`config.mk`:
```
export PLATFORM = asap7
export DESIGN_NAME = adc_result_buffer
export DESIGN_NICKNAME = d
export VERILOG_FILES = /design/src/rtl/adc_result_buffer_pkg.sv /design/src/rtl/adc_result_buffer_sync_fifo.sv /design/src/rtl/adc_result_buffer.sv
export SDC_FILE = /design/constraint.sdc
export NUM_CORES = 1
export LEC_CHECK = 0
export ABC_CLOCK_PERIOD_IN_PS = 600
export CORE_MARGIN = 2
export CORE_UTILIZATION = 40
export CORNER = BC
export DETAILED_ROUTE_END_ITERATION = 8
export DONT_BUFFER_PORTS = 1
export GPL_ROUTABILITY_DRIVEN = 1
export HOLD_SLACK_MARGIN = 3.0
export MAX_ROUTING_LAYER = M5
export PLACE_DENSITY = 0.61
export SLEW_MARGIN = 10
export SYNTH_ARGS = -nofsm -noshare
export SYNTH_HDL_FRONTEND = slang
export SYNTH_HIERARCHICAL = 1
export SYNTH_MINIMUM_KEEP_SIZE = 0
export SYNTH_SLANG_ARGS = --single-unit
```
`constraint.sdc`:
```
# times in ps, capacitances in fF
create_clock -name clk -period 600 [get_ports clk]
set_input_delay 60 -clock clk [delete_from_list [all_inputs] [get_ports clk]]
set_output_delay 60 -clock clk [all_outputs]
set_load 5 [all_outputs]
```
`src/rtl/adc_result_buffer_pkg.sv`:
```
// Shared constants for the ADC result buffer and its SAR controller instantiation.
//   ADC_RESULT_BITS : width of one conversion result (matches controller MATRIX_BITS)
//   ADC_BUF_DEPTH   : number of FIFO entries (power of two, >= 2)
//   ADC_CNT_BITS    : width of the conversion counter
package adc_result_buffer_pkg;

  localparam int unsigned ADC_RESULT_BITS = 12;
  localparam int unsigned ADC_BUF_DEPTH   = 8;
  localparam int unsigned ADC_CNT_BITS    = 16;

  // Width of a level/threshold field able to hold 0..depth inclusive.
  function automatic int unsigned level_bits(input int unsigned depth);
    return $clog2(depth) + 1;
  endfunction

endpackage

```
`src/rtl/adc_result_buffer_sync_fifo.sv`:
```
// Synchronous first-word-fall-through FIFO used by adc_result_buffer.
// Ports:
//   clk, rst   : clock and synchronous active-high reset
//   flush      : empty the FIFO next cycle (pointers and level to 0)
//   push       : write wdata; ignored when full unless pop is also asserted
//   pop        : remove head entry; ignored when empty
//   wdata      : word to write
//   rdata      : head entry, 0 when empty
//   level      : entries held, 0..DEPTH
//   full/empty : derived from the level counter
module adc_result_buffer_sync_fifo
  import adc_result_buffer_pkg::*;
#(
  parameter int unsigned WIDTH = ADC_RESULT_BITS,
  parameter int unsigned DEPTH = ADC_BUF_DEPTH
) (
  input  logic                           clk,
  input  logic                           rst,
  input  logic                           flush,
  input  logic                           push,
  input  logic                           pop,
  input  logic [WIDTH-1:0]               wdata,
  output logic [WIDTH-1:0]               rdata,
  output logic [$clog2(DEPTH):0]         level,
  output logic                           full,
  output logic                           empty
);

  localparam int unsigned PTR_W = $clog2(DEPTH);
  localparam int unsigned LVL_W = PTR_W + 1;

  logic [WIDTH-1:0] mem [DEPTH];
  logic [PTR_W-1:0] wr_ptr_q, wr_ptr_d;
  logic [PTR_W-1:0] rd_ptr_q, rd_ptr_d;
  logic [LVL_W-1:0] level_q, level_d;
  logic             wr_en;
  logic             rd_en;

  assign full  = (level_q == LVL_W'(DEPTH));
  assign empty = (level_q == '0);

  // A pop frees the slot a simultaneous push needs, so full-with-pop still writes.
  assign rd_en = pop & ~empty;
  assign wr_en = push & (~full | rd_en);

  always_comb begin
    wr_ptr_d = wr_ptr_q;
    rd_ptr_d = rd_ptr_q;
    level_d  = level_q;
    if (wr_en) wr_ptr_d = wr_ptr_q + PTR_W'(1);
    if (rd_en) rd_ptr_d = rd_ptr_q + PTR_W'(1);
    unique case ({wr_en, rd_en})
      2'b10:   level_d = level_q + LVL_W'(1);
      2'b01:   level_d = level_q - LVL_W'(1);
      default: level_d = level_q;
    endcase
  end

  always_ff @(posedge clk) begin
    if (rst || flush) begin
      wr_ptr_q <= '0;
      rd_ptr_q <= '0;
      level_q  <= '0;
    end else begin
      wr_ptr_q <= wr_ptr_d;
      rd_ptr_q <= rd_ptr_d;
      level_q  <= level_d;
    end
  end

  // Storage needs no reset: the level counter decides what is visible.
  always_ff @(posedge clk) begin
    if (wr_en && !rst && !flush) mem[wr_ptr_q] <= wdata;
  end

  assign rdata = empty ? '0 : mem[rd_ptr_q];
  assign level = level_q;

endmodule

```
`src/rtl/adc_result_buffer.sv`:
```
// Captures each finished SAR conversion into a small FIFO and presents it on a
// valid/ready read port, with fill level, sticky overflow, threshold irq and a
// wrapping conversion counter.
// Ports:
//   clk, rst            : clock and synchronous active-high reset
//   result_in           : controller conversion result
//   conv_finished_in    : controller done level; a rising edge captures result_in
//   clear_in            : flush FIFO, clear overflow and counter
//   threshold_in        : irq fill threshold, 0 disables the irq
//   data_out            : head word, 0 when empty
//   data_valid_out      : FIFO non-empty
//   data_ready_in       : consumer takes data_out this cycle
//   fill_level_out      : entries held, 0..DEPTH
//   overflow_out        : sticky, a capture was dropped
//   threshold_irq_out   : fill level >= nonzero threshold
//   conv_count_out      : captures seen including dropped ones, wraps
module adc_result_buffer
  import adc_result_buffer_pkg::*;
#(
  parameter int unsigned RESULT_BITS = ADC_RESULT_BITS,
  parameter int unsigned DEPTH       = ADC_BUF_DEPTH,
  parameter int unsigned CNT_BITS    = ADC_CNT_BITS
) (
  input  logic                     clk,
  input  logic                     rst,
  input  logic [RESULT_BITS-1:0]   result_in,
  input  logic                     conv_finished_in,
  input  logic                     clear_in,
  input  logic [$clog2(DEPTH):0]   threshold_in,
  output logic [RESULT_BITS-1:0]   data_out,
  output logic                     data_valid_out,
  input  logic                     data_ready_in,
  output logic [$clog2(DEPTH):0]   fill_level_out,
  output logic                     overflow_out,
  output logic                     threshold_irq_out,
  output logic [CNT_BITS-1:0]      conv_count_out
);

  logic                  conv_finished_q;
  logic                  overflow_q, overflow_d;
  logic [CNT_BITS-1:0]   count_q, count_d;
  logic                  cap;
  logic                  pop;
  logic                  fifo_full;
  logic                  fifo_empty;

  assign cap = conv_finished_in & ~conv_finished_q;
  assign pop = data_valid_out & data_ready_in;

  adc_result_buffer_sync_fifo #(
    .WIDTH (RESULT_BITS),
    .DEPTH (DEPTH)
  ) u_fifo (
    .clk   (clk),
    .rst   (rst),
    .flush (clear_in),
    .push  (cap & ~clear_in),
    .pop   (pop & ~clear_in),
    .wdata (result_in),
    .rdata (data_out),
    .level (fill_level_out),
    .full  (fifo_full),
    .empty (fifo_empty)
  );

  always_comb begin
    overflow_d = overflow_q;
    count_d    = count_q;
    if (clear_in) begin
      overflow_d = 1'b0;
      count_d    = '0;
    end else if (cap) begin
      count_d = count_q + CNT_BITS'(1);
      if (fifo_full && !pop) overflow_d = 1'b1;
    end
  end

  always_ff @(posedge clk) begin
    if (rst) begin
      // Reset high so a done level already asserted at release is not an edge.
      conv_finished_q <= 1'b1;
      overflow_q      <= 1'b0;
      count_q         <= '0;
    end else begin
      conv_finished_q <= conv_finished_in;
      overflow_q      <= overflow_d;
      count_q         <= count_d;
    end
  end

  assign data_valid_out    = ~fifo_empty;
  assign overflow_out      = overflow_q;
  assign conv_count_out    = count_q;
  assign threshold_irq_out = (threshold_in != '0) && (fill_level_out >= threshold_in);

endmodule

```
* Yosys cells after proc, flatten, opt, wreduce, memory -nomap -nowiden *
Memory sizes are Yosys's and may differ from the RTL's. A register that Yosys moved wholly into a read port is not among the register bits.
Index checks and enable logic that the tools add are counted.

word-level totals
  input port bits = 21
  output and inout port bits = 35
  register bits = 28
  RAM bits = 96
  logic and storage cells = 46
  memories = 1

memory list
  name        words  bits a word  rd ports  clocked after Yosys merged registers in  wr ports  line                               source
  u_fifo.mem  8      12           1         1                                        1         adc_result_buffer_sync_fifo.sv:32  logic [WIDTH-1:0] mem [DEPTH];

operators by class
  magnitude comparators = 1
  add/sub/neg operators = 5
  reduce and logical (&&, ||, !) cells = 13
  equal/unequal tests = 3
  mux-type cells = 6
  bitwise operators = 11

operators by type and width
  operator               number
  $add 16x1->16 const B  1
  $mux 12                1
  $pmux 4 s2             1
  $add 3x1->3 const B    2
  $and 1x1->1            6
  $mux 3                 2
  $add 4x1->4 const B    1
  $eq 4x4->1 const B     1
  $ge 4x4->1             1
  $logic_and 1x1->1      4
  $logic_not 4->1        1
  $not 1->1              4
  $reduce_bool 4->1      1
  $sub 4x1->4 const B    1
  $logic_not 1->1        3
  $eq 2x1->1 const B     1
  $eq 2x2->1 const B     1
  $mux 1                 2
  $reduce_and 2->1       1
  $reduce_bool 2->1      1
  $reduce_or 2->1        1
  $logic_or 1x1->1       1
  $or 1x1->1             1

* Longest topological paths before layout *
Gate-level depths: netlist of the first run.

  word-level depth = 11
  depth in mapped cells = 14

* Modules after synthesis *
Netlist of the first run, hierarchy kept.

by module, submodules not included
  module                       area each (um^2)  instances  cells an instance
  adc_result_buffer_sync_fifo  75.306            1          592
  adc_result_buffer            13.516            1          108

* Worst setup path after synthesis of the first run *
Ideal clock, no wire load.

  kind = reg2reg
  start point = reg u_fifo.level_q[0], in the netlist u_fifo/level[0]
  end point = reg u_fifo.level_q[2], in the netlist u_fifo/level[2]
  arrival time = 293.5 ps
  path buffers = 0
  cell stages (with the launch flop) = 15
  setup slack = 291.4 ps
  path through = DFFHQNx1 > AND3x1 > NAND2x2 > INVx2 > INVx1 > NAND2x1 > NOR2x1 > INVx1 > OR3x1 > INVx1 > FAx1 > OA31x2 > AO31x2 > XNOR2x2 > AND2x2

on the way
  longest elaborated chain between the ends = 9

ends and longest elaborated chain
  item                                             line                               source
  from (decl)                                      adc_result_buffer_sync_fifo.sv:35  logic [LVL_W-1:0] level_q, level_d;
  from (signal assigned)                           adc_result_buffer_sync_fifo.sv:67  level_q <= level_d;
  $logic_not 4->1 (*)                              adc_result_buffer_sync_fifo.sv:40  assign empty = (level_q == '0);
  named net fifo_empty                             adc_result_buffer.sv:45            logic fifo_empty;
  $not 1->1 (*)                                    adc_result_buffer.sv:91            assign data_valid_out = ~fifo_empty;
  named net data_valid_out                         adc_result_buffer.sv:31            output logic data_valid_out,
  $and 1x1->1                                      adc_result_buffer.sv:48            assign pop = data_valid_out & data_ready_in;
  $and 1x1->1                                      adc_result_buffer.sv:58            .pop (pop & ~clear_in),
  $and 1x1->1 (*)                                  adc_result_buffer_sync_fifo.sv:43  assign rd_en = pop & ~empty;
  $or 1x1->1                                       adc_result_buffer_sync_fifo.sv:44  assign wr_en = push & (~full | rd_en);
  $and 1x1->1                                      adc_result_buffer_sync_fifo.sv:44
  $eq 2x1->1 or $eq 2x2->1 (tied branches)         adc_result_buffer_sync_fifo.sv:52  unique case ({wr_en, rd_en})
  $pmux 4 s2 or $reduce_bool 2->1 (tied branches)  --

The timed path passes the listed nets; every way through them passes the cells marked *.
A chain may end at the register's enable or synchronous reset.

==> results of run 1 <==
==> synthesized netlist by cell type (all sizes together) <==
master,count,share of area (%)
NOR2,76,7.5
AO21,72,7.4
OR5,5,0.66
OAI21,12,1.6
BUF,46,4.6
DFFHQN,127,42
OA211,54,7.1
OR3,35,3.5
AND2,12,1.2
INV,84,4.2
XNOR2,7,1.3
AO32,1,0.13
OR4,8,0.97
NAND3,2,0.51
AOI211,1,0.20
AO211,2,0.53
NAND2,82,8.1
OA31,1,0.25
OA21,27,3.1
AO221,1,0.16
OR2,7,0.69
AO31,1,0.26
OA22,1,0.16
AND4,1,0.11
AND3,29,2.9
XOR2,2,0.36
FA,1,0.23
AND5,2,0.66
AO22,1,0.15
==> logic make-up (layout without fill, tap and decap cells) <==
logic type | after synthesis | after routing | share of synthesized area (%)
AO/OA/AOI/OAI | 174 | 174 | 21.0
AND/OR/NAND/NOR | 259 | 259 | 26.8
buffers and inverters | 130 | 139 | 8.73
adder cells (fa/ha/maj) | 1 | 1 | 0.230
XOR/XNOR | 9 | 9 | 1.63
flip-flops | 127 | 127 | 41.7
==> through the flow <==
stage	instance area, µm²	std cells	setup slack [ps]	power, mW	util [%]
2_1_floorplan	88.8	700	291	0.396	-
4_1_cts	96.5	816	203	0.857	44.7
3_3_place_gp	88.0	763	234	0.399	40.8
3_5_place_dp	88.0	763	227	0.399	40.8
5_1_grt	96.5	817	187	0.870	44.7
6_report	96.5	817	198	0.853	44.7
==> flip-flops by register name, summed over array words and instances, names as in the netlist, named ones only <==
name / flops
overflow_out: 1
u_fifo/rd_ptr_q: 3
u_fifo/level: 4
conv_count_out: 16
u_fifo/wr_ptr_q: 3
conv_finished_q: 1
u_fifo/mem: 96
==> report_power, final <==
part,switching (mW),internal [mW]
sequential,0.00776,0.333
combinational,0.0220,0.0322
clock,0.145,0.313
total,0.175,0.679
==> per-layer routing <==
layer / part of all wire [%] / global-route usage, %
M7: 0 / -
M6: 0 / -
M5: 1.5 / 1.32
M2: 42 / 13.7
M3: 45 / 11.0
M4: 11 / 3.11
==> worst max-delay path: cells and delay by family, from the launching register on <==
kind / cells / cell delay (ps)
DFF: 1 / 84
AOI/OAI and AO/OA: 1 / 56
and+or+nand+nor: 2 / 50
buffers and inverters: 1 / 79
==> worst max path at each step <==
stage | endpoint | slack, ps | cells after the start
floorplan | u_fifo/level[2] | 291 | 14
global route | data_out[4] | 187 | 4
global placement | u_fifo/mem[7][8] | 234 | 11
finish | data_out[4] | 198 | 4
detailed placement | u_fifo/mem[7][10] | 227 | 11
CTS | data_out[4] | 203 | 4
==> final cells by class <==
cell class	instances	area (µm²)	share of cell area, %
inverters	84	3.69	3.82
flip-flops and latches	127	37.0	38.4
well taps	108	3.15	3.26
repair buffers	23	1.69	1.75
clock inverters	6	0.510	0.529
multi-input cells	443	44.0	45.6
clock buffers	26	6.42	6.65
==> results.json, run 1 <==
{
  "most-common-layout-cells": "126 x DFFHQNx1, 83 x INVx1, 81 x NAND2x1",
  "r2r-end": "u_fifo/mem[3][11]",
  "syn_nets": 722,
  "gp_congestion": 0.585,
  "numClockSinks": 127,
  "dr_wl_m4_um": 197,
  "hold_viol": 0,
  "portBuffers": 0,
  "wl_m3_um": 790,
  "drive_gt1_share_pct": 27.5,
  "cts_setup_buffers": 0,
  "criticalPathCategory": "reg -> out",
  "rsz0062_at_grt": "no",
  "dieHeight_um": 18.9,
  "fillers": 1054,
  "fin_crit_ps": 402,
  "coreArea_um2": 216,
  "wl_m2_um": 731,
  "grt_pass1_vias": 5412,
  "max_cap_viol_count": 0,
  "drt_iter0_drc": 185,
  "reg2reg_slack_ps": 228,
  "critPathMaxFanout": 25,
  "postCtsHoldBufs": 21,
  "hold_start": "conv_finished_in",
  "synth_area_um2": 88.8,
  "n_antenna_cell": 0,
  "fin_worst_skew_ps": 4.19,
  "hold_path_class": "in -> reg",
  "ys_seq_area_share_pct": 41.7,
  "path_cells": "INVx1, OA211x2, OR3x1, AND3x1",
  "die_area_um2": 357,
  "leakage_nw": 64.4,
  "p_per_area_mw_per_mm2": 8840,
  "antenna_left": 0,
  "start_util_pct": 41.2,
  "tightest_slew_ps": 202,
  "postSynthCellCount": 700,
  "clockBufferDepth": 2,
  "crit_path_end_kind": "primary output",
  "finalSetupViolCount": 0,
  "track_usage_pct": 7.75,
  "clk_pin_slew_worst_paths_ps": 12,
  "fin_crit_sh_pct": 67.0,
  "cpPeakStageDelay_ps": 84,
  "cp.required_ps": 540,
  "cts-resized-gates": 0,
  "htreeDepth": 4,
  "dieWidth_um": 18.9,
  "yosys_warnings": 33,
  "grt_pass1_wl_um": 2760,
  "peakVddDrop_v": 0.00314,
  "worstSkewPairLatency_ps": 62,
  "areaGrowthSynthToFinish_pct": 8.68,
  "holdPathStages": 2,
  "cts_made_buffers": 17,
  "syn_area_per_cell_um2": 0.127,
  "wl_per_cell_um": 2.14,
  "tns_ps": 0,
  "drt-total-wl_um": 1750,
  "holdPathEnd": "overflow_out",
  "fin_hold_ws_ps": 11.7,
  "cts_root_buffer": "BUFx4",
  "synth_cell_type_count": 37,
  "fmax_mhz": 2490,
  "crit_slowest_cell": "DFFHQNx1",
  "grt_max_degree": 58,
  "vias_per_cell": 7.01,
  "ys_seq_elements": 127,
  "outcome": "finished, final reports clean",
  "vias": 5730,
  "mostFrequentLayoutCell": "DFFHQNx1",
  "ios": 56,
  "worstPathArrival_ps": 342,
  "cts_tree": "built",
  "grt_overflow": 0,
  "slew_headroom_pct": 36.8,
  "hpwl_um": 1120,
  "dr.pass1.iters": 4,
  "drc_errors": 0,
  "placementRows": 54,
  "slew_viol_final": 0,
  "r2r-start": "u_fifo/level[0]",
  "r2r_cells": 11,
  "nNetsFinal": 718,
  "startpoint_type": "register"
}
(Power assumes the default switching activity.)
==> inputs of run 2 (changes only) <==
--- a/config.mk
+++ b/config.mk
@@ -5,7 +5,8 @@
 export SDC_FILE = /design/constraint.sdc
 export NUM_CORES = 1
 export LEC_CHECK = 0
-export ABC_CLOCK_PERIOD_IN_PS = 600
+export ABC_AREA = 1
+export ABC_CLOCK_PERIOD_IN_PS = 354
 export CORE_MARGIN = 2
 export CORE_UTILIZATION = 40
 export CORNER = BC
@@ -14,7 +15,7 @@
 export GPL_ROUTABILITY_DRIVEN = 1
 export HOLD_SLACK_MARGIN = 3.0
 export MAX_ROUTING_LAYER = M5
-export PLACE_DENSITY = 0.61
+export PLACE_DENSITY = 0.63
 export SLEW_MARGIN = 10
 export SYNTH_ARGS = -nofsm -noshare
 export SYNTH_HDL_FRONTEND = slang
==> constraint.sdc (replaced) <==
# times in ps, capacitances in fF
create_clock -name clk -period 354 [get_ports clk]
set_input_delay 35.4 -clock clk [delete_from_list [all_inputs] [get_ports clk]]
set_output_delay 35.4 -clock clk [all_outputs]
set_load 5 [all_outputs]
==> run 2 against run 1 <==
Critical path depth increased by 2. Synthesized area increased by 11%. Largest power group unchanged. Wire length increased by 11%. Global-route usage increased by 0.21 points. Clock skew increased by 0.11 ps. Power increased by 54%. Flip-flop and latch count unchanged. Worst hold slack got worse by 4.1 ps. Core utilization decreased by 0.11 points. Clock-buffer cell count decreased by 2. Synthesized cell count increased by 8.3%. Register-to-register slack got worse by 150 ps.
==> results.json, run 2 <==
{
  "synth_most_common_cell": "DFFHQNx1",
  "yosys.area_share.simple_pct": 27.8,
  "synth_comb_area_leader": "simple AND/OR/NAND/NOR gates",
  "synthTopCellsByCount": "127 x DFFHQNx1, 125 x AO21x1, 103 x OA21x2",
  "cp.required_ps": 319,
  "die_area_um2": 388,
  "fin_crit_ps": 325,
  "drt-total-wl_um": 1940,
  "placementRows": 57,
  "htreeDepth": 4,
  "finalSetupViolCount": 0,
  "syn_nets": 780,
  "startpoint_type": "register",
  "ys_seq_area_share_pct": 37.5,
  "synth-main-ff-cell": "DFFHQNx1",
  "areaGrowthSynthToFinish_pct": 8.61,
  "ys_seq_elements": 127,
  "tns_ps": 0,
  "grt_overflow": 0,
  "cts_tree": "built",
  "worstSkewPairLatency_ps": 62,
  "fillers": 1153,
  "vias": 6266,
  "vias_per_cell": 6.92,
  "cts_setup_buffers": 0,
  "cts_root_buffer": "BUFx4",
  "most-common-layout-cells": "127 x DFFHQNx1, 125 x AO21x1, 103 x OA21x2",
  "drive_gt1_share_pct": 29.3,
  "wl_m2_um": 774,
  "clockBufferDepth": 2,
  "yosys.area_share.adder_pct": 0.207,
  "dr.pass1.iters": 3,
  "gp_congestion": 0.585,
  "n_antenna_cell": 0,
  "max_cap_viol_count": 0,
  "drc_errors": 0,
  "cts_made_buffers": 17,
  "postSynthCellCount": 758,
  "slew_viol_final": 0,
  "rsz0062_at_grt": "no",
  "coreArea_um2": 240,
  "grt_pass1_wl_um": 3080,
  "fin_crit_sh_pct": 91.8,
  "synth-compound-area-share_pct": 26.5,
  "tightest_slew_ps": 197,
  "syn_area_per_cell_um2": 0.130,
  "critPathMaxFanout": 25,
  "leakage_nw": 68.1,
  "worstPathArrival_ps": 290,
  "fmax_mhz": 3080,
  "nNetsFinal": 801,
  "grt_pass1_vias": 6067,
  "portBuffers": 0,
  "peakVddDrop_v": 0.00370,
  "largest_register_ffs": 96,
  "antenna_left": 0,
  "numClockSinks": 127,
  "grt_max_degree": 53,
  "synth_cell_type_count": 30,
  "hold_viol": 0,
  "slew_headroom_pct": 38.4,
  "synth_area_um2": 98.7,
  "track_usage_pct": 7.96,
  "async_flop_share_pct": 0,
  "clk_pin_slew_worst_paths_ps": 11,
  "dr_wl_m4_um": 118,
  "yosysTopAreaCellShare_pct": 37.5,
  "outcome": "finished, final reports clean",
  "synth.largest_area_cell": "DFFHQNx1",
  "wl_per_cell_um": 2.15,
  "yosys_warnings": 33,
  "dieHeight_um": 19.7,
  "utilization_pct": 44.6,
  "regMostFlops": "u_fifo/mem",
  "synthTopCellsByArea": "DFFHQNx1 38%, AO21x1 11%, OA21x2 11%",
  "hold_path_class": "in -> reg",
  "dieWidth_um": 19.7,
  "synth_xor_area_share_pct": 0.162,
  "drt_iter0_drc": 148,
  "p_per_area_mw_per_mm2": 12200,
  "fin_worst_skew_ps": 4.30,
  "crit_path_end_kind": "primary output",
  "criticalPathCategory": "reg -> out",
  "start_util_pct": 41.1,
  "reg2reg_slack_ps": 79,
  "hpwl_um": 1310,
  "ios": 56,
  "wl_m3_um": 984,
  "mostFrequentLayoutCell": "DFFHQNx1"
}
==> run 2: changes by cell type after synthesis, sizes merged, moves of 6 or more <==
cell,before,now
OA21,27,103
AO21,72,125
OA211,54,1
NOR3,0,50
OR3,35,0
INV,84,52
AOI21,0,23
AND3,29,10
BUF,46,57
NOR2,76,85
NAND3,2,10
XNOR2,7,0
OR4,8,2
==> run 2: routing by layer <==
layer	vias up	part of all wire, %	GRT usage, %
M1	2563	-	-
M2	3411	40	13.2
M3	231	51	12.9
M4	61	6.1	1.71
M5	0	3.4	1.73
M6	0	0	-
M7	-	0	-
==> run 2: critical path, stage by stage, from the launching register on <==
cell and delay, ps:
DFFHQNx1 36, BUFx3 28, INVx1 63, AO21x1 31
AO21x1 16, AO21x1 16, AOI21x1 24
==> run 2: cell type report <==
class | count | area (µm²) | area share [%]
multi-input combinational | 522 | 53.9 | 50.3
sequential | 127 | 37.0 | 34.5
clock buffer | 24 | 4.97 | 4.64
timing repair buffer | 59 | 4.78 | 4.46
tap | 114 | 3.32 | 3.10
inverter | 52 | 2.38 | 2.22
clock inverter | 8 | 0.773 | 0.721
==> run 2: final timing paths <==
kind,startpoint,endpoint,cells after the start
worst min-delay path,clear_in,u_fifo/level[3],3
worst max-delay path,register,data_out[7],6
worst min register to register,conv_count_out[1],conv_count_out[1],1
worst max register to register,u_fifo/level[0],u_fifo/mem[6][6],10
==> run 2: cells by family (layout without fill, tap and decap cells) <==
| family | count (synthesis) | count (layout) |
|---|---|---|
| AOI/OAI and AO/OA | 267 | 267 |
| DFF | 127 | 127 |
| adders and majority gates | 1 | 1 |
| buffers and inverters | 109 | 143 |
| xor gates and xnor gates | 1 | 1 |
| and+or+nand+nor | 253 | 253 |
==> run 2: through the flow <==
stage	setup WS [ps]	power, mW	area, µm²	cells	hold WS [ps]
after detailed placement	80.3	0.654	98.4	832	40.6
after global routing	15.3	1.34	107	906	6.57
final	29.0	1.31	107	906	7.55
after global placement	83.8	0.653	98.4	832	40.3
after floorplan	42.7	0.660	98.7	758	39.9
after CTS	26.1	1.32	107	905	3.20
==> run 2: timing repair <==
action,in CTS,in global routing
resized for setup,0,0
hold endpoints to repair,101,2
hold buffers,41,1
==> run 2: power by group <==
| part | switching [mW] | leakage, nW | total (mW) | internal, mW |
|---|---|---|---|---|
| registers | 0.00791 | 17.1 | 0.567 | 0.559 |
| logic | 0.0431 | 45.7 | 0.0900 | 0.0468 |
| clock network | 0.246 | 5.35 | 0.655 | 0.409 |
| total | 0.297 | 68.1 | 1.31 | 1.01 |
==> inputs of run 3 (changes only) <==
--- a/config.mk
+++ b/config.mk
@@ -15,7 +15,8 @@
 export GPL_ROUTABILITY_DRIVEN = 1
 export HOLD_SLACK_MARGIN = 3.0
 export MAX_ROUTING_LAYER = M5
-export PLACE_DENSITY = 0.63
+export PLACE_DENSITY_LB_ADDON = 0.05
+export SKIP_CTS_REPAIR_TIMING = 1
 export SLEW_MARGIN = 10
 export SYNTH_ARGS = -nofsm -noshare
 export SYNTH_HDL_FRONTEND = slang
==> run 3 against run 2 <==
Power grew 13%. Critical path depth grew 4. Final cell count grew 0.11%. Fmax grew 0.27%. Clock-buffer cell count grew 4. Cell area grew 1.8%. Register-to-register slack lost 50 ps. Flip-flop and latch count is the same. Clock skew shrank 0.63 ps. Core utilization grew 0.78 points. Clock power grew 27%. Via count grew 0.38%.
==> results.json, run 3 (synthesis gave the netlist of run 2 again) <==
{
  "die_area_um2": 388,
  "cts_root_buffer": "BUFx4",
  "leakage_nw": 70.5,
  "wl_per_cell_um": 2.35,
  "numClockSinks": 127,
  "clockBufferDepth": 2,
  "hold_viol": 0,
  "cp.required_ps": 406,
  "ios": 56,
  "critPathMaxFanout": 96,
  "p_sw_share_pct": 20.4,
  "drive_gt1_share_pct": 29.4,
  "reg2reg_slack_ps": 30,
  "cts_tree": "built",
  "fin_crit_ps": 324,
  "clk_pin_slew_worst_paths_ps": 12,
  "areaGrowthSynthToFinish_pct": 10.5,
  "most-common-layout-cells": "127 x DFFHQNx1, 125 x AO21x1, 103 x OA21x2",
  "p_switching_uw": 303,
  "vias": 6290,
  "finalSetupViolCount": 0,
  "place_area_um2": 98.6,
  "track_usage_pct": 8.71,
  "rsz0062_at_grt": "no",
  "vias_per_cell": 6.93,
  "slew_viol_final": 0,
  "p_per_area_mw_per_mm2": 13600,
  "worstSkewPairLatency_ps": 62,
  "drt_iter0_drc": 113,
  "largest_register_ffs": 96,
  "hold_path_class": "in -> reg",
  "r2r_cells": 10,
  "coreArea_um2": 240,
  "crit_path_end_kind": "register",
  "portBuffers": 0,
  "regMostFlops": "u_fifo/mem",
  "gp_congestion": 0.578,
  "r2r-end": "u_fifo/mem[5][4]",
  "tns_ps": 0,
  "dr.pass1.iters": 4,
  "n_antenna_cell": 0,
  "fmax_mhz": 3090,
  "criticalPathCategory": "reg -> reg",
  "hpwl_um": 1410,
  "grt_overflow": 0,
  "worstPathArrival_ps": 376,
  "dieWidth_um": 19.7,
  "mostFrequentLayoutCell": "DFFHQNx1",
  "max_cap_viol_count": 0,
  "grt_pass1_wl_um": 3240,
  "tightest_slew_ps": 208,
  "drc_errors": 0,
  "grt_pass1_vias": 5849,
  "fin_crit_sh_pct": 91.6,
  "antenna_left": 0,
  "dieHeight_um": 19.7,
  "outcome": "finished, final reports clean",
  "final_area_um2": 109,
  "endpoint": "u_fifo/mem[5][4]",
  "startpoint_type": "register",
  "seqPwrFrac_pct": 38.1,
  "grt_max_degree": 97,
  "start_util_pct": 41.1,
  "pwr-share-clk_pct": 55.8,
  "power.internal_mw": 1.18,
  "nNetsFinal": 802,
  "peakVddDrop_v": 0.00587,
  "r2r-start": "u_fifo/level[0]",
  "drt-total-wl_um": 2130,
  "cts_made_buffers": 17,
  "fin_worst_skew_ps": 3.67,
  "setup.worst_path.start": "u_fifo/level[0]",
  "slew_headroom_pct": 35.1,
  "comb_power_share_pct": 6.0,
  "htreeDepth": 4,
  "placementRows": 57
}
[run 3: cell types whose count changed in the layout (fill, tap and decap cells not counted)]
cell / change
BUFx12: +2
BUFx24: +5
BUFx3: +2
BUFx4f: -1
BUFx6f: -3
INVx5: -5
INVx6: +1
[run 3: worst min path at each step]
stage	from	end	slack, ps	depth (start not counted)
floorplan	rst	conv_finished_q	40	1
global placement	rst	conv_finished_q	41	1
detailed placement	rst	conv_finished_q	41	1
CTS	rst	conv_finished_q	-26	1
global route	clear_in	u_fifo/level[2]	10	5
finish	rst	conv_count_out[13]	12	3
[run 3: final cells by class]
type	count	area [µm²]
well taps	114	3.32
fillers	1209	131
clock buffers	28	7.00
clock inverters	4	0.379
multi-input cells	522	53.9
inverters	52	2.38
flip-flops and latches	127	37.0
repair buffers	60	5.03
[run 3: critical path, cell delays in order, from the launching register on]
cell	delay (ps)
DFFHQNx1	51
NAND2x1	15
NOR2x1	11
INVx1	11
AND3x1	20
INVx1	11
AOI21x1	39
NAND3x2	14
BUFx24	27
OA21x2	40
NOR2x1	8
[run 3: power groups by stage]
stage / clock network (mW) / registers [mW] / logic [mW]
floorplan: 0 / 0.584 / 0.0758
CTS: 0.838 / 0.567 / 0.0709
detailed placement: 0 / 0.585 / 0.0706
finish: 0.829 / 0.567 / 0.0896
global placement: 0 / 0.585 / 0.0699
global route: 0.854 / 0.567 / 0.0942
[run 3: metrics by stage]
step | power [mW] | std cells | hold slack (ps) | setup WS [ps] | utilization, %
finish | 1.49 | 907 | 12.0 | 29.9 | 45.4
global route | 1.52 | 907 | 10.1 | 3.92 | 45.4
CTS | 1.48 | 864 | -26.2 | 49.8 | 44.1
detailed placement | 0.655 | 832 | 40.7 | 60.2 | 41.0
global placement | 0.655 | 832 | 40.6 | 65.4 | 41.0
floorplan | 0.660 | 758 | 39.9 | 42.7 | -
[run 3: per-layer routing]
layer / vias up / routed length (µm) / track usage [%]
M1: 2565 / - / -
M2: 3463 / 890 / 14.0
M3: 221 / 1060 / 13.8
M4: 41 / 152 / 3.35
M5: 0 / 33 / 1.36
M6: 0 / 0 / -
M7: - / 0 / -
